[config.mk]
export PLATFORM = ihp-sg13g2
export DESIGN_NAME = pc_fetch_ctrl_flat
export DESIGN_NICKNAME = d
export VERILOG_FILES = /design/src/rtl/pc_fetch_pkg.sv /design/src/rtl/pc_fetch_ctrl_if.sv /design/src/rtl/pc_fetch_lat_cnt.sv /design/src/rtl/pc_fetch_ctrl.sv /design/src/flat_wrapper.sv
export SDC_FILE = /design/constraint.sdc
export NUM_CORES = 1
export LEC_CHECK = 0
export BUFFER_PORTS_ARGS = -buffer_cell sg13g2_buf_4
export CAP_MARGIN = 10
export CORE_UTILIZATION = 52
export CTS_CLUSTER_SIZE = 7
export DETAILED_ROUTE_END_ITERATION = 10
export PLACE_DENSITY_LB_ADDON = 0.08
export SLEW_MARGIN = 20
export SYNTH_ARGS = -nofsm -noshare
export SYNTH_HDL_FRONTEND = slang
export SYNTH_SLANG_ARGS = --single-unit
export TNS_END_PERCENT = 50
[constraint.sdc]
create_clock -name clk -period 1.2 [get_ports clk]
set_clock_uncertainty 0.15 [all_clocks]
set_input_delay 0.06 -clock clk [delete_from_list [all_inputs] [get_ports clk]]
set_output_delay 0.06 -clock clk [all_outputs]
set_load 0.03 [all_outputs]
[src/rtl/pc_fetch_pkg.sv]
// Shared types and constants for the instruction-fetch sequencer.
// State encoding, latency limits and the latency-counter width.
package pc_fetch_pkg;

  typedef enum logic [2:0] {
    IDLE,
    READ,
    WAIT,
    PRESENT,
    STEP,
    DONE
  } state_e;

  localparam int MEM_LAT_MAX = 3;
  localparam int LAT_CNT_W   = $clog2(MEM_LAT_MAX + 1);

  // Value loaded in READ so that the counter reaches zero on the cycle ROM data is valid.
  function automatic logic [LAT_CNT_W-1:0] lat_load_val(input int mem_lat);
    return LAT_CNT_W'(mem_lat - 1);
  endfunction

endpackage

[src/rtl/pc_fetch_ctrl_if.sv]
// Bus bundle between the fetch sequencer, the PC counter, the program ROM and decode.
// master = the fetch sequencer, slave = its environment.
interface pc_fetch_ctrl_if #(
  parameter int ADDR_W = 8,
  parameter int DATA_W = 16
);
  logic [ADDR_W-1:0] pc_addr;
  logic              pc_incr;
  logic [ADDR_W-1:0] mem_addr;
  logic              mem_rd_en;
  logic [DATA_W-1:0] mem_rdata;
  logic [DATA_W-1:0] instr_data;
  logic              instr_valid;
  logic              instr_ready;

  modport master (
    input  pc_addr, mem_rdata, instr_ready,
    output pc_incr, mem_addr, mem_rd_en, instr_data, instr_valid
  );

  modport slave (
    output pc_addr, mem_rdata, instr_ready,
    input  pc_incr, mem_addr, mem_rd_en, instr_data, instr_valid
  );
endinterface

[src/rtl/pc_fetch_lat_cnt.sv]
// Loadable down-counter timing the ROM read latency; zero_o flags the data-valid cycle.
module pc_fetch_lat_cnt
  import pc_fetch_pkg::*;
(
  input  logic                 clk,
  input  logic                 reset,
  input  logic                 load_i,
  input  logic [LAT_CNT_W-1:0] load_val_i,
  input  logic                 dec_i,
  output logic                 zero_o
);

  logic [LAT_CNT_W-1:0] cnt_q;

  always_ff @(posedge clk or posedge reset) begin
    if (reset) begin
      cnt_q <= '0;
    end else if (load_i) begin
      cnt_q <= load_val_i;
    end else if (dec_i && (cnt_q != '0)) begin
      cnt_q <= cnt_q - 1'b1;
    end
  end

  assign zero_o = (cnt_q == '0);

endmodule

[src/rtl/pc_fetch_ctrl.sv]
// Instruction-fetch sequencer: reads ROM at the PC, presents words downstream, pulses pc_incr.
// Optional FETCH_WRAP_STOP_EN: stop in DONE after the word at the top address.
module pc_fetch_ctrl
  import pc_fetch_pkg::*;
#(
  parameter int ADDR_W  = 8,
  parameter int DATA_W  = 16,
  parameter int MEM_LAT = 1
) (
  input  logic            clk,
  input  logic            reset,
  input  logic            start_i,
  output logic            busy_o,
  output logic            seq_err_o,
  pc_fetch_ctrl_if.master bus
);

  localparam logic [LAT_CNT_W-1:0] LAT_LOAD = lat_load_val(MEM_LAT);

  state_e            state_q;
  logic [ADDR_W-1:0] shadow_q;
  logic [ADDR_W-1:0] shadow_next;
  logic              after_step_q;
  logic              pc_incr_q;
  logic              rd_en_q;
  logic [DATA_W-1:0] instr_data_q;
  logic              instr_valid_q;
  logic              busy_q;
  logic              seq_err_q;
  logic              lat_zero;

  assign shadow_next = shadow_q + 1'b1;

  pc_fetch_lat_cnt u_lat_cnt (
    .clk        (clk),
    .reset      (reset),
    .load_i     (state_q == READ),
    .load_val_i (LAT_LOAD),
    .dec_i      (state_q == WAIT),
    .zero_o     (lat_zero)
  );

  always_ff @(posedge clk or posedge reset) begin
    if (reset) begin
      state_q       <= IDLE;
      shadow_q      <= '0;
      after_step_q  <= 1'b0;
      pc_incr_q     <= 1'b0;
      rd_en_q       <= 1'b0;
      instr_data_q  <= '0;
      instr_valid_q <= 1'b0;
      busy_q        <= 1'b0;
      seq_err_q     <= 1'b0;
    end else begin
      pc_incr_q <= 1'b0;
      rd_en_q   <= 1'b0;
      case (state_q)
        IDLE, DONE: begin
          if (start_i) begin
            state_q      <= READ;
            rd_en_q      <= 1'b1;
            busy_q       <= 1'b1;
            after_step_q <= 1'b0;
          end
        end
        READ: begin
          shadow_q <= bus.pc_addr;
          if (after_step_q && (bus.pc_addr != shadow_next)) begin
            seq_err_q <= 1'b1;
          end
          state_q <= WAIT;
        end
        WAIT: begin
          if (lat_zero) begin
            instr_data_q  <= bus.mem_rdata;
            instr_valid_q <= 1'b1;
            state_q       <= PRESENT;
          end
        end
        PRESENT: begin
          if (bus.instr_ready) begin
            instr_valid_q <= 1'b0;
`ifdef FETCH_WRAP_STOP_EN
            if (shadow_q == '1) begin
              state_q <= DONE;
              busy_q  <= 1'b0;
            end else begin
              state_q   <= STEP;
              pc_incr_q <= 1'b1;
            end
`else
            state_q   <= STEP;
            pc_incr_q <= 1'b1;
`endif
          end
        end
        STEP: begin
          state_q      <= READ;
          rd_en_q      <= 1'b1;
          after_step_q <= 1'b1;
        end
        default: begin
          state_q <= IDLE;
          busy_q  <= 1'b0;
        end
      endcase
    end
  end

  // The PC only settles at the STEP->READ edge, so the address follows pc_addr during the strobe.
  assign bus.mem_addr    = rd_en_q ? bus.pc_addr : '0;
  assign bus.mem_rd_en   = rd_en_q;
  assign bus.pc_incr     = pc_incr_q;
  assign bus.instr_data  = instr_data_q;
  assign bus.instr_valid = instr_valid_q;
  assign busy_o          = busy_q;
  assign seq_err_o       = seq_err_q;

endmodule

[src/flat_wrapper.sv]
// flat-port wrapper written by rule: the top's interface ports become plain ports
module pc_fetch_ctrl_flat import pc_fetch_pkg::*;
#(
  parameter int ADDR_W  = 8,
  parameter int DATA_W  = 16,
  parameter int MEM_LAT = 1
)
  (clk, reset, start_i, busy_o, seq_err_o, bus_pc_addr, bus_mem_rdata, bus_instr_ready, bus_pc_incr, bus_mem_addr, bus_mem_rd_en, bus_instr_data, bus_instr_valid);
  pc_fetch_ctrl_if #(.ADDR_W(ADDR_W), .DATA_W(DATA_W)) bus_i ();
  input  logic clk;
  input  logic reset;
  input  logic start_i;
  output logic busy_o;
  output logic seq_err_o;
  input wire logic [$bits(bus_i.pc_addr)-1:0] bus_pc_addr;
  input wire logic [$bits(bus_i.mem_rdata)-1:0] bus_mem_rdata;
  input wire logic [$bits(bus_i.instr_ready)-1:0] bus_instr_ready;
  output wire logic [$bits(bus_i.pc_incr)-1:0] bus_pc_incr;
  output wire logic [$bits(bus_i.mem_addr)-1:0] bus_mem_addr;
  output wire logic [$bits(bus_i.mem_rd_en)-1:0] bus_mem_rd_en;
  output wire logic [$bits(bus_i.instr_data)-1:0] bus_instr_data;
  output wire logic [$bits(bus_i.instr_valid)-1:0] bus_instr_valid;
  assign bus_i.pc_addr = bus_pc_addr;
  assign bus_i.mem_rdata = bus_mem_rdata;
  assign bus_i.instr_ready = bus_instr_ready;
  assign bus_pc_incr = bus_i.pc_incr;
  assign bus_mem_addr = bus_i.mem_addr;
  assign bus_mem_rd_en = bus_i.mem_rd_en;
  assign bus_instr_data = bus_i.instr_data;
  assign bus_instr_valid = bus_i.instr_valid;
  pc_fetch_ctrl #(.ADDR_W(ADDR_W), .DATA_W(DATA_W), .MEM_LAT(MEM_LAT)) u_core (.clk(clk), .reset(reset), .start_i(start_i), .busy_o(busy_o), .seq_err_o(seq_err_o), .bus(bus_i));
endmodule
Yosys cells after proc, flatten, opt, wreduce, memory -nomap -nowiden:

Cells that the tools add are included.

* add/subtract/negate cells: 2
* eq/ne operators: 9
* multiplexer cells: 18
* bitwise logic cells: 1
* reductions and logical operators: 16

Operators by type and width (number)
* one-hot mux 3 bit (5 select lines): 1
* two-way mux 3 bit: 3
* adder 8 x 1 -> 8 bit (second input constant): 1
* two-way mux 8 bit: 1
* != test 8 bit: 1
* one-hot mux 1 bit (2 select lines): 4
* AND reduction 2 bit: 4
* nonzero test 2 bit: 4
* two-way mux 1 bit: 7
* equality test 3 x 2 -> 1 bit (second input constant): 2
* equality test 3 bit (second input constant): 2
* AND reduction 3 bit: 2
* two-way mux 2 bit: 2
* != test 2 bit (second input constant): 2
* OR reduction 4 bit: 1
* equality test 3 x 1 -> 1 bit (second input constant): 1
* logical NOT 3 bit: 1
* logical AND 1 bit: 2
* logical NOT 2 bit: 1
* != test 2 x 1 -> 1 bit (second input constant): 1
* OR reduction 2 bit: 1
* subtractor 2 x 1 -> 2 bit (second input constant): 1
* inverter 1 bit: 1

* register bits after elaboration: 35
* word-level logic and storage cells: 56

Logic depth before layout (Yosys ltp):

Gate-level depths: netlist of run 1.

* depth in word-level cells: 4
* depth in mapped cells: 7

By module:

Synthesis of run 1 repeated with hierarchy kept, for this count alone.

* cells, all modules: 158
* area, all modules: 3127.9 µm²

Modules (own cells, without submodules)
* pc_fetch_ctrl: times used 1, cells each 146, area each 2946.5 µm², seq. area each 1616.6 µm²
* pc_fetch_lat_cnt: times used 1, cells each 12, area each 181.4 µm², seq. area each 98.0 µm²

Least setup slack after synthesis of run 1:

OpenSTA, ideal clock, no wires.

* path kind: register to register
* start point: register u_core.shadow_q[1]
* end point: register u_core.seq_err_q (netlist: u_core.seq_err_o)
* library setup time: 123 ps
* arrival time: 769 ps
* slack: 158 ps
* stages on the path, launching flop included: 6
* path buffers: 0
* clock period less this slack: 1042 ps
* cells stage by stage: dfrbpq_1 > and4_1 > xnor2_1 > a22oi_1 > and4_1 > a21oi_1

* word-level cells in the longest chain between the ends: 4

RTL lines
* start, declared: line pc_fetch_ctrl.sv:21 `logic [ADDR_W-1:0] shadow_q;`
* start signal, assigned: line pc_fetch_ctrl.sv:67 `shadow_q <= bus.pc_addr;`
* adder 8 x 1 -> 8 bit: line pc_fetch_ctrl.sv:32 `assign shadow_next = shadow_q + 1'b1;`
* != test 8 bit: line pc_fetch_ctrl.sv:68 `if (after_step_q && (bus.pc_addr != shadow_next)) begin`
* logical AND 1 bit: line pc_fetch_ctrl.sv:68
* AND reduction 2 bit (no source line)
* end signal, assigned: line pc_fetch_ctrl.sv:53 `seq_err_q <= 1'b0;`
* end signal, assigned: line pc_fetch_ctrl.sv:69 `seq_err_q <= 1'b1;`
* end, declared: line pc_fetch_ctrl.sv:29 `logic seq_err_q;`

Every way passes these cells.
A chain may end at the register's enable or synchronous reset.

Worst setup path in the final report of run 1:

* start point: input bus_pc_addr[1]
* end point: register u_core.seq_err_q (netlist: u_core.seq_err_o)

* word-level cells in the longest chain between the ends: 3

RTL lines
* start, declared: line flat_wrapper.sv:15 `input wire logic [$bits(bus_i.pc_addr)-1:0] bus_pc_addr;`
* != test 8 bit: line pc_fetch_ctrl.sv:68
* logical AND 1 bit: line pc_fetch_ctrl.sv:68
* AND reduction 2 bit (no source line)

Every way passes these cells.

==> flow_metrics.py, run 1 <==
metrics = {
    "logic_synthesis": {
        "syn_area_mm2": 0.003104,
        "yosysWarnings": 1,
        "synth_nets": 185,
        "synth_cell_types": 28,
        "synth_cells": 157,
        "seq_area_frac_synth_pct": 55.23,
        "syn_area_per_cell_um2": 19.77,
        "ys_ff_latch": 35,
    },
    "clock_network": {
        "clk_latency_ns": 0.21,
        "clk_pin_slew_worst_paths_ns": 0.04,
        "postCtsSetupRepairBufs": 0,
        "clkSinkCount": 35,
        "numCtsBuffers": 9,
        "clockBufferDepth": 2,
        "root_buffer": "buf_4",
        "h-tree-depth": 3,
        "cts_tree": "built",
    },
    "power": {
        "power_frac_comb_pct": 38.9,
        "p_leak_nw": 126.2,
        "power.net_switching_mw": 1.505,
        "p_int_mw": 3.602,
        "clockPowerShare_pct": 11.1,
        "power_density_mw_per_mm2": 1137,
        "swShare_pct": 29.46,
        "pwr-share-seq_pct": 50.1,
        "worst_ir_drop_vdd_uv": 14070,
    },
    "setup_path": {
        "startpoint_type": "input pin",
        "worst_ep_required_time_ns": 1.14,
        "crit_arrival_ns": 1.12,
        "end_kind": "flop",
        "rr_worst_depth": 5,
        "critPathMaxFanout": 3,
        "r2r_slack_ns": 0.05,
        "rr_endpoint": "u_core.seq_err_o",
        "critical_path.startpoint": "bus_pc_addr[1]",
        "crit_type": "in -> reg",
        "timing.rr.start": "u_core.shadow_q[1]",
    },
    "floorplan": {
        "n_tap_cell": 0,
        "core_mm2": 0.005806,
        "floorplan.rows": 20,
        "design.die.area_mm2": 0.01260,
        "dieWidth_um": 112.3,
        "initial_utilization_pct": 53.47,
        "die_y_um": 112.3,
        "io_pins": 57,
    },
    "cells_and_area": {
        "final_cell_mix": "buf_4, dfrbpq_1, dlygate4sd3_1, mux2_1, inv_1",
        "area_growth_pct": 44.65,
        "drive_above_1_share_pct": 27.97,
        "antenna_cells": 0,
        "fin_nets": 286,
        "final_common_cell": "buf_4",
        "n_fill_cell": 226,
    },
    "sta": {
        "whs_ns": 0.03298,
        "finalWorstSetupSlack_ns": 0.02502,
        "slew-limit-headroom_pct": 90.39,
        "finalCritPeriodShare_pct": 97.92,
        "clock.fmax_mhz": 851.1,
        "finalCriticalPeriod_ns": 1.175,
        "fin_setup_tns_ns": 0,
        "rsz0062_at_grt": "no",
        "hold_viol_final": 0,
        "drv_fanout": 0,
        "worstMarginPinSlew_ns": 0.2408,
        "slew_violations": 0,
        "setup_viol": 0,
    },
    "detailed_routing": {
        "ant_nets": 0,
        "wl_metal3_mm": 2.351,
        "metal2Wirelength_mm": 3.845,
        "wl_per_cell_um": 24.51,
        "viasPerCell": 5.621,
        "drt-initial-drc-count": 85,
        "wl_metal4_um": 197,
        "vias": 1467,
        "dr.pass1.iters": 4,
        "drc": 0,
        "wl_mm": 6.398,
    },
    "placed_design": {
        "post-place-ws_ns": 0.07690,
        "gp_routability_congestion": 0.5223,
        "io_buffers": 56,
        "place_hpwl_mm": 4.775,
    },
    "flow_run": {
        "cap_viol_max_count": 0,
    },
    "global_route": {
        "grt_max_degree": 9,
        "grt-ovfl-total": 0,
        "gr-usage-all-layers_pct": 7.225,
        "grt_pass1_vias": 1527,
        "grt_pass1_wl_mm": 9.842,
        "antenna_found_initial": 0,
    },
    "min_path": {
        "hp-class": "in -> async",
    },
    "outcome": {
        "status": "completed",
    },
}
[worst max-delay path by stage]
stage                  endpoint  slack, ns
3_5_place_dp   u_core.seq_err_o       0.08
4_1_cts        u_core.seq_err_o       0.04
2_1_floorplan  u_core.seq_err_o       0.16
3_3_place_gp   u_core.seq_err_o       0.11
6_report       u_core.seq_err_o       0.03
5_1_grt        u_core.seq_err_o     0.0003
[area by class of cell]
cell class / instances / area (um2) / share of cell area (%)
multi-input cells: 107 / 1223 / 27.23
clock inverters: 5 / 27.22 / 0.6061
inverters: 10 / 59.88 / 1.333
clock buffers: 9 / 130.6 / 2.909
flip-flops and latches: 35 / 1715 / 38.18
repair buffers: 95 / 1335 / 29.74
[cell families (layout without fill, tap and decap cells)]
group | Yosys count | after routing | synth area share [%]
XOR/XNOR | 5 | 5 | 2.338
AND/OR/NAND/NOR | 52 | 52 | 15.14
buffers and inverters | 15 | 119 | 5.436
AO/OA/AOI/OAI | 27 | 27 | 8.353
multiplexers | 23 | 23 | 13.50
flip-flops | 35 | 35 | 55.23
[what timing repair did]
item	in CTS	in global routing
setup endpoints to repair	0	4
resized for setup	0	2
endpoints found under the hold margin	33	0
hold buffers	26	0
[power by group through the flow]
stage	registers [mW]	logic [mW]	clock network, mW
after detailed placement	2.57	1.93	0
after floorplan	2.79	1.10	0
after global placement	2.55	1.88	0
final	2.56	1.99	0.564
after global routing	2.61	2.12	0.624
after CTS	2.56	1.99	0.577
[stage by stage]
step	instance area (um2)	util [%]	total power, mW	instances
5_1_grt	4491	77.34	5.355	261
3_3_place_gp	3905	67.25	4.428	221
2_1_floorplan	3104	-	3.887	157
6_report	4491	77.34	5.106	261
3_5_place_dp	3905	67.25	4.502	221
4_1_cts	4487	77.28	5.125	261
[metal layers]
layer | global-route usage [%] | part of all wire, % | vias to the layer above
Metal1 | - | - | 772
Metal2 | 20.73 | 60 | 652
Metal3 | 9.564 | 37 | 41
Metal4 | 0.07707 | 3.1 | 2
Metal5 | 0 | 0.047 | -
[worst max-delay path: stages]
cell	delay (ns)
dlygate4sd3_1	0.36
buf_4	0.08
xnor2_1	0.11
or4_1	0.18
a22oi_1	0.09
and4_1	0.17
a21oi_1	0.06
[cells in the mapped netlist]
master | n | area, um2
a21o_1 | 2 | 25.40
mux2_1 | 22 | 399.2
buf_8 | 4 | 94.35
dfrbpq_1 | 35 | 1715
nor2_1 | 10 | 72.58
inv_4 | 1 | 10.89
o21ai_1 | 12 | 108.9
nor2_2 | 1 | 10.89
nand4_1 | 1 | 10.89
nor3_1 | 5 | 45.36
xnor2_1 | 3 | 43.55
xor2_1 | 2 | 29.03
nor3_2 | 1 | 16.33
buf_4 | 1 | 14.52
inv_1 | 9 | 48.99
nor2b_1 | 1 | 9.072
mux2_2 | 1 | 19.96
and4_1 | 2 | 29.03
and2_1 | 9 | 81.65
a22oi_1 | 4 | 43.39
nand2b_1 | 4 | 36.29
and3_1 | 1 | 12.70
nand3_1 | 4 | 36.29
nand2_1 | 9 | 65.32
a21oi_1 | 9 | 81.65
nand2_2 | 1 | 10.89
or4_1 | 1 | 14.52
or2_1 | 2 | 18.14
[registers in the layout, indices dropped and copies added (netlist names)]
name                    flops
u_core.bus.mem_rd_en        1
u_core.shadow_q             8
u_core.busy_o               1
u_core.after_step_q         1
u_core.state_q              3
u_core.bus.instr_valid      1
u_core.bus.pc_incr          1
u_core.bus.instr_data      16
u_core.seq_err_o            1
u_core.u_lat_cnt.cnt_q      2
No activity file was read; power rests on OpenSTA's default activity.
==> run 2, diff against run 1 <==
--- a/config.mk
+++ b/config.mk
@@ -7,7 +7,10 @@
 export LEC_CHECK = 0
 export BUFFER_PORTS_ARGS = -buffer_cell sg13g2_buf_4
 export CAP_MARGIN = 10
-export CORE_UTILIZATION = 52
+export CELL_PAD_IN_SITES_DETAIL_PLACEMENT = 1
+export CELL_PAD_IN_SITES_GLOBAL_PLACEMENT = 1
+export CORE_ASPECT_RATIO = 1.2
+export CORE_UTILIZATION = 41
 export CTS_CLUSTER_SIZE = 7
 export DETAILED_ROUTE_END_ITERATION = 10
 export PLACE_DENSITY_LB_ADDON = 0.08
==> run 2 against run 1 <==
  * Sequential share of layout area shrank 0.26 points
  * Die area is 18% higher
  * Wire length up 15%
  * Critical path type unchanged
  * Highest routed layer is now Metal4
==> flow_metrics.py, run 2 (synthesis results as in run 1) <==
metrics = {
    "setup_path": {
        "crit_type": "in -> reg",
        "critPathMaxFanout": 3,
        "startpoint_type": "input pin",
        "crit_arrival_ns": 1.10,
        "end_kind": "flop",
        "worst_ep_required_time_ns": 1.16,
    },
    "flow_run": {
        "cap_viol_max_count": 0,
    },
    "floorplan": {
        "n_tap_cell": 0,
        "io_pins": 57,
        "dieWidth_um": 114.4,
        "initial_utilization_pct": 43.47,
        "core_mm2": 0.007141,
        "floorplan.rows": 24,
        "die_y_um": 130.3,
        "design.die.area_mm2": 0.01491,
    },
    "cells_and_area": {
        "area_growth_pct": 46.11,
        "multi_input_area_mm2": 0.001236,
        "regArea_mm2": 0.001720,
        "largest_reg_flops": 16,
        "final_util_pct": 63.52,
        "final_common_cell": "buf_4",
        "fin_nets": 288,
        "final_area_mm2": 0.004536,
        "stdcell_count": 263,
        "n_fill_cell": 436,
        "final_cell_mix": "buf_4, dfrbpq_1, dlygate4sd3_1, mux2_1, inv_1",
        "drive_above_1_share_pct": 30.04,
        "antenna_cells": 0,
    },
    "clock_network": {
        "postCtsSetupRepairBufs": 0,
        "h-tree-depth": 3,
        "cts_tree": "built",
        "root_buffer": "buf_4",
        "clk_latency_ns": 0.22,
        "clkSinkCount": 35,
        "clockBufferDepth": 2,
        "clk_pin_slew_worst_paths_ns": 0.04,
        "numCtsBuffers": 9,
    },
    "sta": {
        "slew-limit-headroom_pct": 91.57,
        "hold_viol_final": 0,
        "clock.fmax_mhz": 877.4,
        "worstMarginPinSlew_ns": 0.2115,
        "finalCritPeriodShare_pct": 94.98,
        "whs_ns": 0.02669,
        "slew_violations": 0,
        "fin_setup_tns_ns": 0,
        "setup_viol": 0,
        "finalCriticalPeriod_ns": 1.140,
        "rsz0062_at_grt": "no",
        "drv_fanout": 0,
    },
    "placed_design": {
        "place_hpwl_mm": 5.446,
        "dp.cells": 223,
        "place_area_mm2": 0.003932,
        "gp_routability_congestion": 0.5214,
        "io_buffers": 56,
    },
    "detailed_routing": {
        "dr.pass1.iters": 4,
        "wl_per_cell_um": 27.95,
        "ant_nets": 0,
        "wl_mm": 7.351,
        "drt-initial-drc-count": 84,
        "viasPerCell": 5.582,
        "drc": 0,
        "vias": 1468,
    },
    "outcome": {
        "status": "completed",
    },
    "min_path": {
        "hp-class": "in -> async",
    },
    "global_route": {
        "grt-ovfl-total": 0,
        "gr-usage-all-layers_pct": 7.002,
        "grt_max_degree": 9,
        "grt_pass1_wl_mm": 11.22,
        "grt_pass1_vias": 1575,
        "antenna_found_initial": 0,
    },
    "power": {
        "p_leak_nw": 177.7,
        "power_density_mw_per_mm2": 1150,
        "worst_ir_drop_vdd_uv": 8886,
    },
}
run 2: timing repair:
item,in CTS,in global routing
hold endpoints to repair,33,0
setup endpoints to repair,0,4
gates resized for setup,0,7
hold buffers,26,0
run 2: final timing paths:
path / startpoint / end / slack [ns] / cells past startpoint
setup reg to reg: u_core.state_q[1] / u_core.bus.instr_data[0] / 0.06 / 5
hold reg to reg: u_core.u_lat_cnt.cnt_q[1] / u_core.u_lat_cnt.cnt_q[1] / 0.16 / 2
max in group asynchronous: reset / u_core.bus.instr_data[6] / 0.59 / 3
min in group clk: u_core.u_lat_cnt.cnt_q[1] / u_core.u_lat_cnt.cnt_q[1] / 0.16 / 2
hold / removal: reset / u_core.bus.instr_data[5] / 0.03 / 2
setup / recovery: bus_pc_addr[1] / u_core.seq_err_o / 0.06 / 7
run 2: per-stage QoR:
stage / worst slack [ns] / power [mW]
final: 0.06029 / 5.217
after global routing: 0.001013 / 5.470
after CTS: 0.03546 / 5.195
after detailed placement: 0.07054 / 4.571
after global placement: 0.1017 / 4.481
after floorplan: 0.1580 / 3.887
run 2: where the power goes:
part           internal (mW)  switching (mW)
combinational           1.06            1.01
sequential              2.30           0.279
clock                  0.287           0.284
total                   3.64            1.57
run 2: final cells by class:
class                           instances  area share (%)
Clock inverter                          5          0.6000
Sequential cell                        35           37.92
Clock buffer                            9           2.880
Multi-Input combinational cell        107           27.24
Inverter                               10           1.320
Timing Repair Buffer                   97           30.04
run 2: layer usage:
metal	GRT usage, %	vias up	wire [um]
Metal1	-	783	-
Metal2	21.05	677	4923
Metal3	8.148	8	2398
Metal4	0	0	29
Metal5	0	-	0
run 2: worst max-delay path, cell delays in order:
cell,delay [ns]
dlygate4sd3_1,0.36
buf_4,0.08
xnor2_1,0.10
or4_1,0.17
a22oi_1,0.09
and4_1,0.18
a21oi_1,0.05
==> run 3, diff against run 2 <==
--- a/config.mk
+++ b/config.mk
@@ -5,7 +5,7 @@
 export SDC_FILE = /design/constraint.sdc
 export NUM_CORES = 1
 export LEC_CHECK = 0
-export BUFFER_PORTS_ARGS = -buffer_cell sg13g2_buf_4
+export BUFFER_PORTS_ARGS = -buffer_cell sg13g2_buf_1
 export CAP_MARGIN = 10
 export CELL_PAD_IN_SITES_DETAIL_PLACEMENT = 1
 export CELL_PAD_IN_SITES_GLOBAL_PLACEMENT = 1
==> run 3 against run 2 <==
  * Setup slack got worse by 0.043 ns
  * Register-to-register slack about the same
  * Non-clock buffer count unchanged
  * Power decreased by 6.1%
  * Highest routed layer unchanged
  * Critical path type unchanged
==> flow_metrics.py, run 3 (synthesis results as in run 1) <==
metrics = {
    "sta": {
        "clock.fmax_mhz": 845.5,
        "setup_viol": 0,
        "fin_setup_tns_ns": 0,
        "slew_violations": 0,
        "hold_viol_final": 0,
        "worstMarginPinSlew_ns": 0.2470,
        "whs_ns": 0.1513,
        "finalCritPeriodShare_pct": 98.56,
        "slew-limit-headroom_pct": 90.15,
        "rsz0062_at_grt": "yes",
        "finalWorstSetupSlack_ns": 0.01725,
        "finalCriticalPeriod_ns": 1.183,
        "drv_fanout": 0,
    },
    "clock_network": {
        "numCtsBuffers": 9,
        "clkSinkCount": 35,
        "cts_tree": "built",
        "h-tree-depth": 3,
        "root_buffer": "buf_4",
        "clk_pin_slew_worst_paths_ns": 0.04,
        "clk_latency_ns": 0.22,
        "clockBufferDepth": 2,
    },
    "global_route": {
        "grt-ovfl-total": 0,
        "grt-busiest-layer": "Metal2",
        "grt_pass1_vias": 1600,
        "grtUsagemetal3_pct": 9.113,
        "grt_max_degree": 9,
        "use_metal2_pct": 19.35,
        "grt_pass1_wl_mm": 11.07,
        "metal4_usage_pct": 0,
        "gr-usage-all-layers_pct": 6.886,
        "antenna_found_initial": 0,
    },
    "setup_path": {
        "slowest_delay_ns": 0.36,
        "end_kind": "flop",
        "critical_path.startpoint": "bus_pc_addr[1]",
        "cp_num_buf_inv": 2,
        "crit_arrival_ns": 1.13,
        "startpoint_type": "input pin",
        "worst_ep_required_time_ns": 1.15,
        "crit_type": "in -> reg",
        "cp_cell_sequence": "dlygate4sd3_1 > buf_1 > xnor2_1 > or4_1 > a22oi_1 > and4_1 > a21oi_1",
        "slowest_stage": "dlygate4sd3_1",
        "critPathMaxFanout": 3,
        "timing.rr.start": "u_core.shadow_q[2]",
        "path_delay_family": "buffers and inverters",
    },
    "placed_design": {
        "gp_routability_congestion": 0.5214,
        "place_hpwl_mm": 5.283,
        "io_buffers": 56,
        "post-place-ws_ns": 0.06034,
    },
    "floorplan": {
        "dieWidth_um": 114.4,
        "io_pins": 57,
        "die_y_um": 130.3,
        "design.die.area_mm2": 0.01491,
        "initial_utilization_pct": 43.47,
        "core_mm2": 0.007141,
        "floorplan.rows": 24,
        "n_tap_cell": 0,
    },
    "cells_and_area": {
        "final_common_cell": "buf_1",
        "area_growth_pct": 33.02,
        "largest_reg_flops": 16,
        "drive_above_1_share_pct": 8.745,
        "antenna_cells": 0,
        "n_fill_cell": 460,
        "fin_nets": 288,
        "final_cell_mix": "buf_1, dfrbpq_1, dlygate4sd3_1, mux2_1, inv_1",
        "final_util_pct": 57.83,
    },
    "detailed_routing": {
        "vias": 1462,
        "dr.pass1.iters": 4,
        "drt-initial-drc-count": 73,
        "wl_mm": 7.126,
        "ant_nets": 0,
        "drc": 0,
        "wl_per_cell_um": 27.10,
        "viasPerCell": 5.559,
    },
    "outcome": {
        "status": "completed",
    },
    "power": {
        "power_density_mw_per_mm2": 1186,
        "power_frac_comb_pct": 36.4,
        "pwr-share-seq_pct": 52.2,
        "worst_ir_drop_vdd_uv": 7618,
        "swShare_pct": 30.92,
        "p_int_mw": 3.384,
        "p_leak_nw": 191.1,
        "clockPowerShare_pct": 11.4,
        "power.total_mw": 4.899,
        "power.net_switching_mw": 1.515,
    },
    "min_path": {
        "hp-class": "reg -> reg",
        "worstHoldStart": "u_core.after_step_q",
    },
    "flow_run": {
        "cap_viol_max_count": 0,
    },
}
run 3: cell types whose count changed in the layout (fill, tap and decap cells not counted), moves of 2 or more:
cell,change
buf_1,+51
buf_2,+4
buf_4,-56
dfrbpq_1,+2
dfrbpq_2,-2
run 3: layout make-up:
cell class	count	area, um2	share of cell area (%)
clock inverters	5	27.22	0.6591
clock buffers	9	130.6	3.163
repair buffers	97	972.5	23.55
flip-flops and latches	35	1716	41.56
inverters	10	59.88	1.450
multi-input cells	107	1223	29.61
run 3: what timing repair did:
action                                 in CTS  in global routing
hold buffers                               27                  0
gates resized for setup                     0                  5
setup endpoints to repair                   0                 10
setup buffers                               0                  1
endpoints found under the hold margin      34                  0
run 3: final timing paths:
check / end / slack, ns / cells after the start
max: u_core.seq_err_o / 0.02 / 7
min: u_core.after_step_q / 0.15 / 2
max in group asynchronous: u_core.bus.instr_data[4] / 0.17 / 5
max reg2reg: u_core.seq_err_o / 0.07 / 5
min in group asynchronous: u_core.bus.instr_data[2] / 0.37 / 3
min reg2reg: u_core.after_step_q / 0.15 / 2
run 3: tightest hold or removal path, stage by stage, from the launching register on:
cell and delay (ns):
dfrbpq_1 0.18, o21ai_1 0.04, nand2_1 0.04
run 3: stage by stage:
stage / instances / area (um2)
after global routing: 263 / 4130
after floorplan: 157 / 3104
final: 263 / 4130
after global placement: 221 / 3511
after detailed placement: 221 / 3511
after CTS: 262 / 4110
run 3: power groups by stage:
stage               logic [mW]  clock network, mW  registers, mW
floorplan                 1.10                  0           2.79
global placement          1.65                  0           2.54
detailed placement        1.71                  0           2.56
CTS                       1.77              0.579           2.55
global route              1.94              0.628           2.61
finish                    1.78              0.559           2.55
run 3: layer usage:
metal	up-vias	wire [um]
Metal1	776	-
Metal2	680	4538
Metal3	6	2543
Metal4	0	44
Metal5	-	0
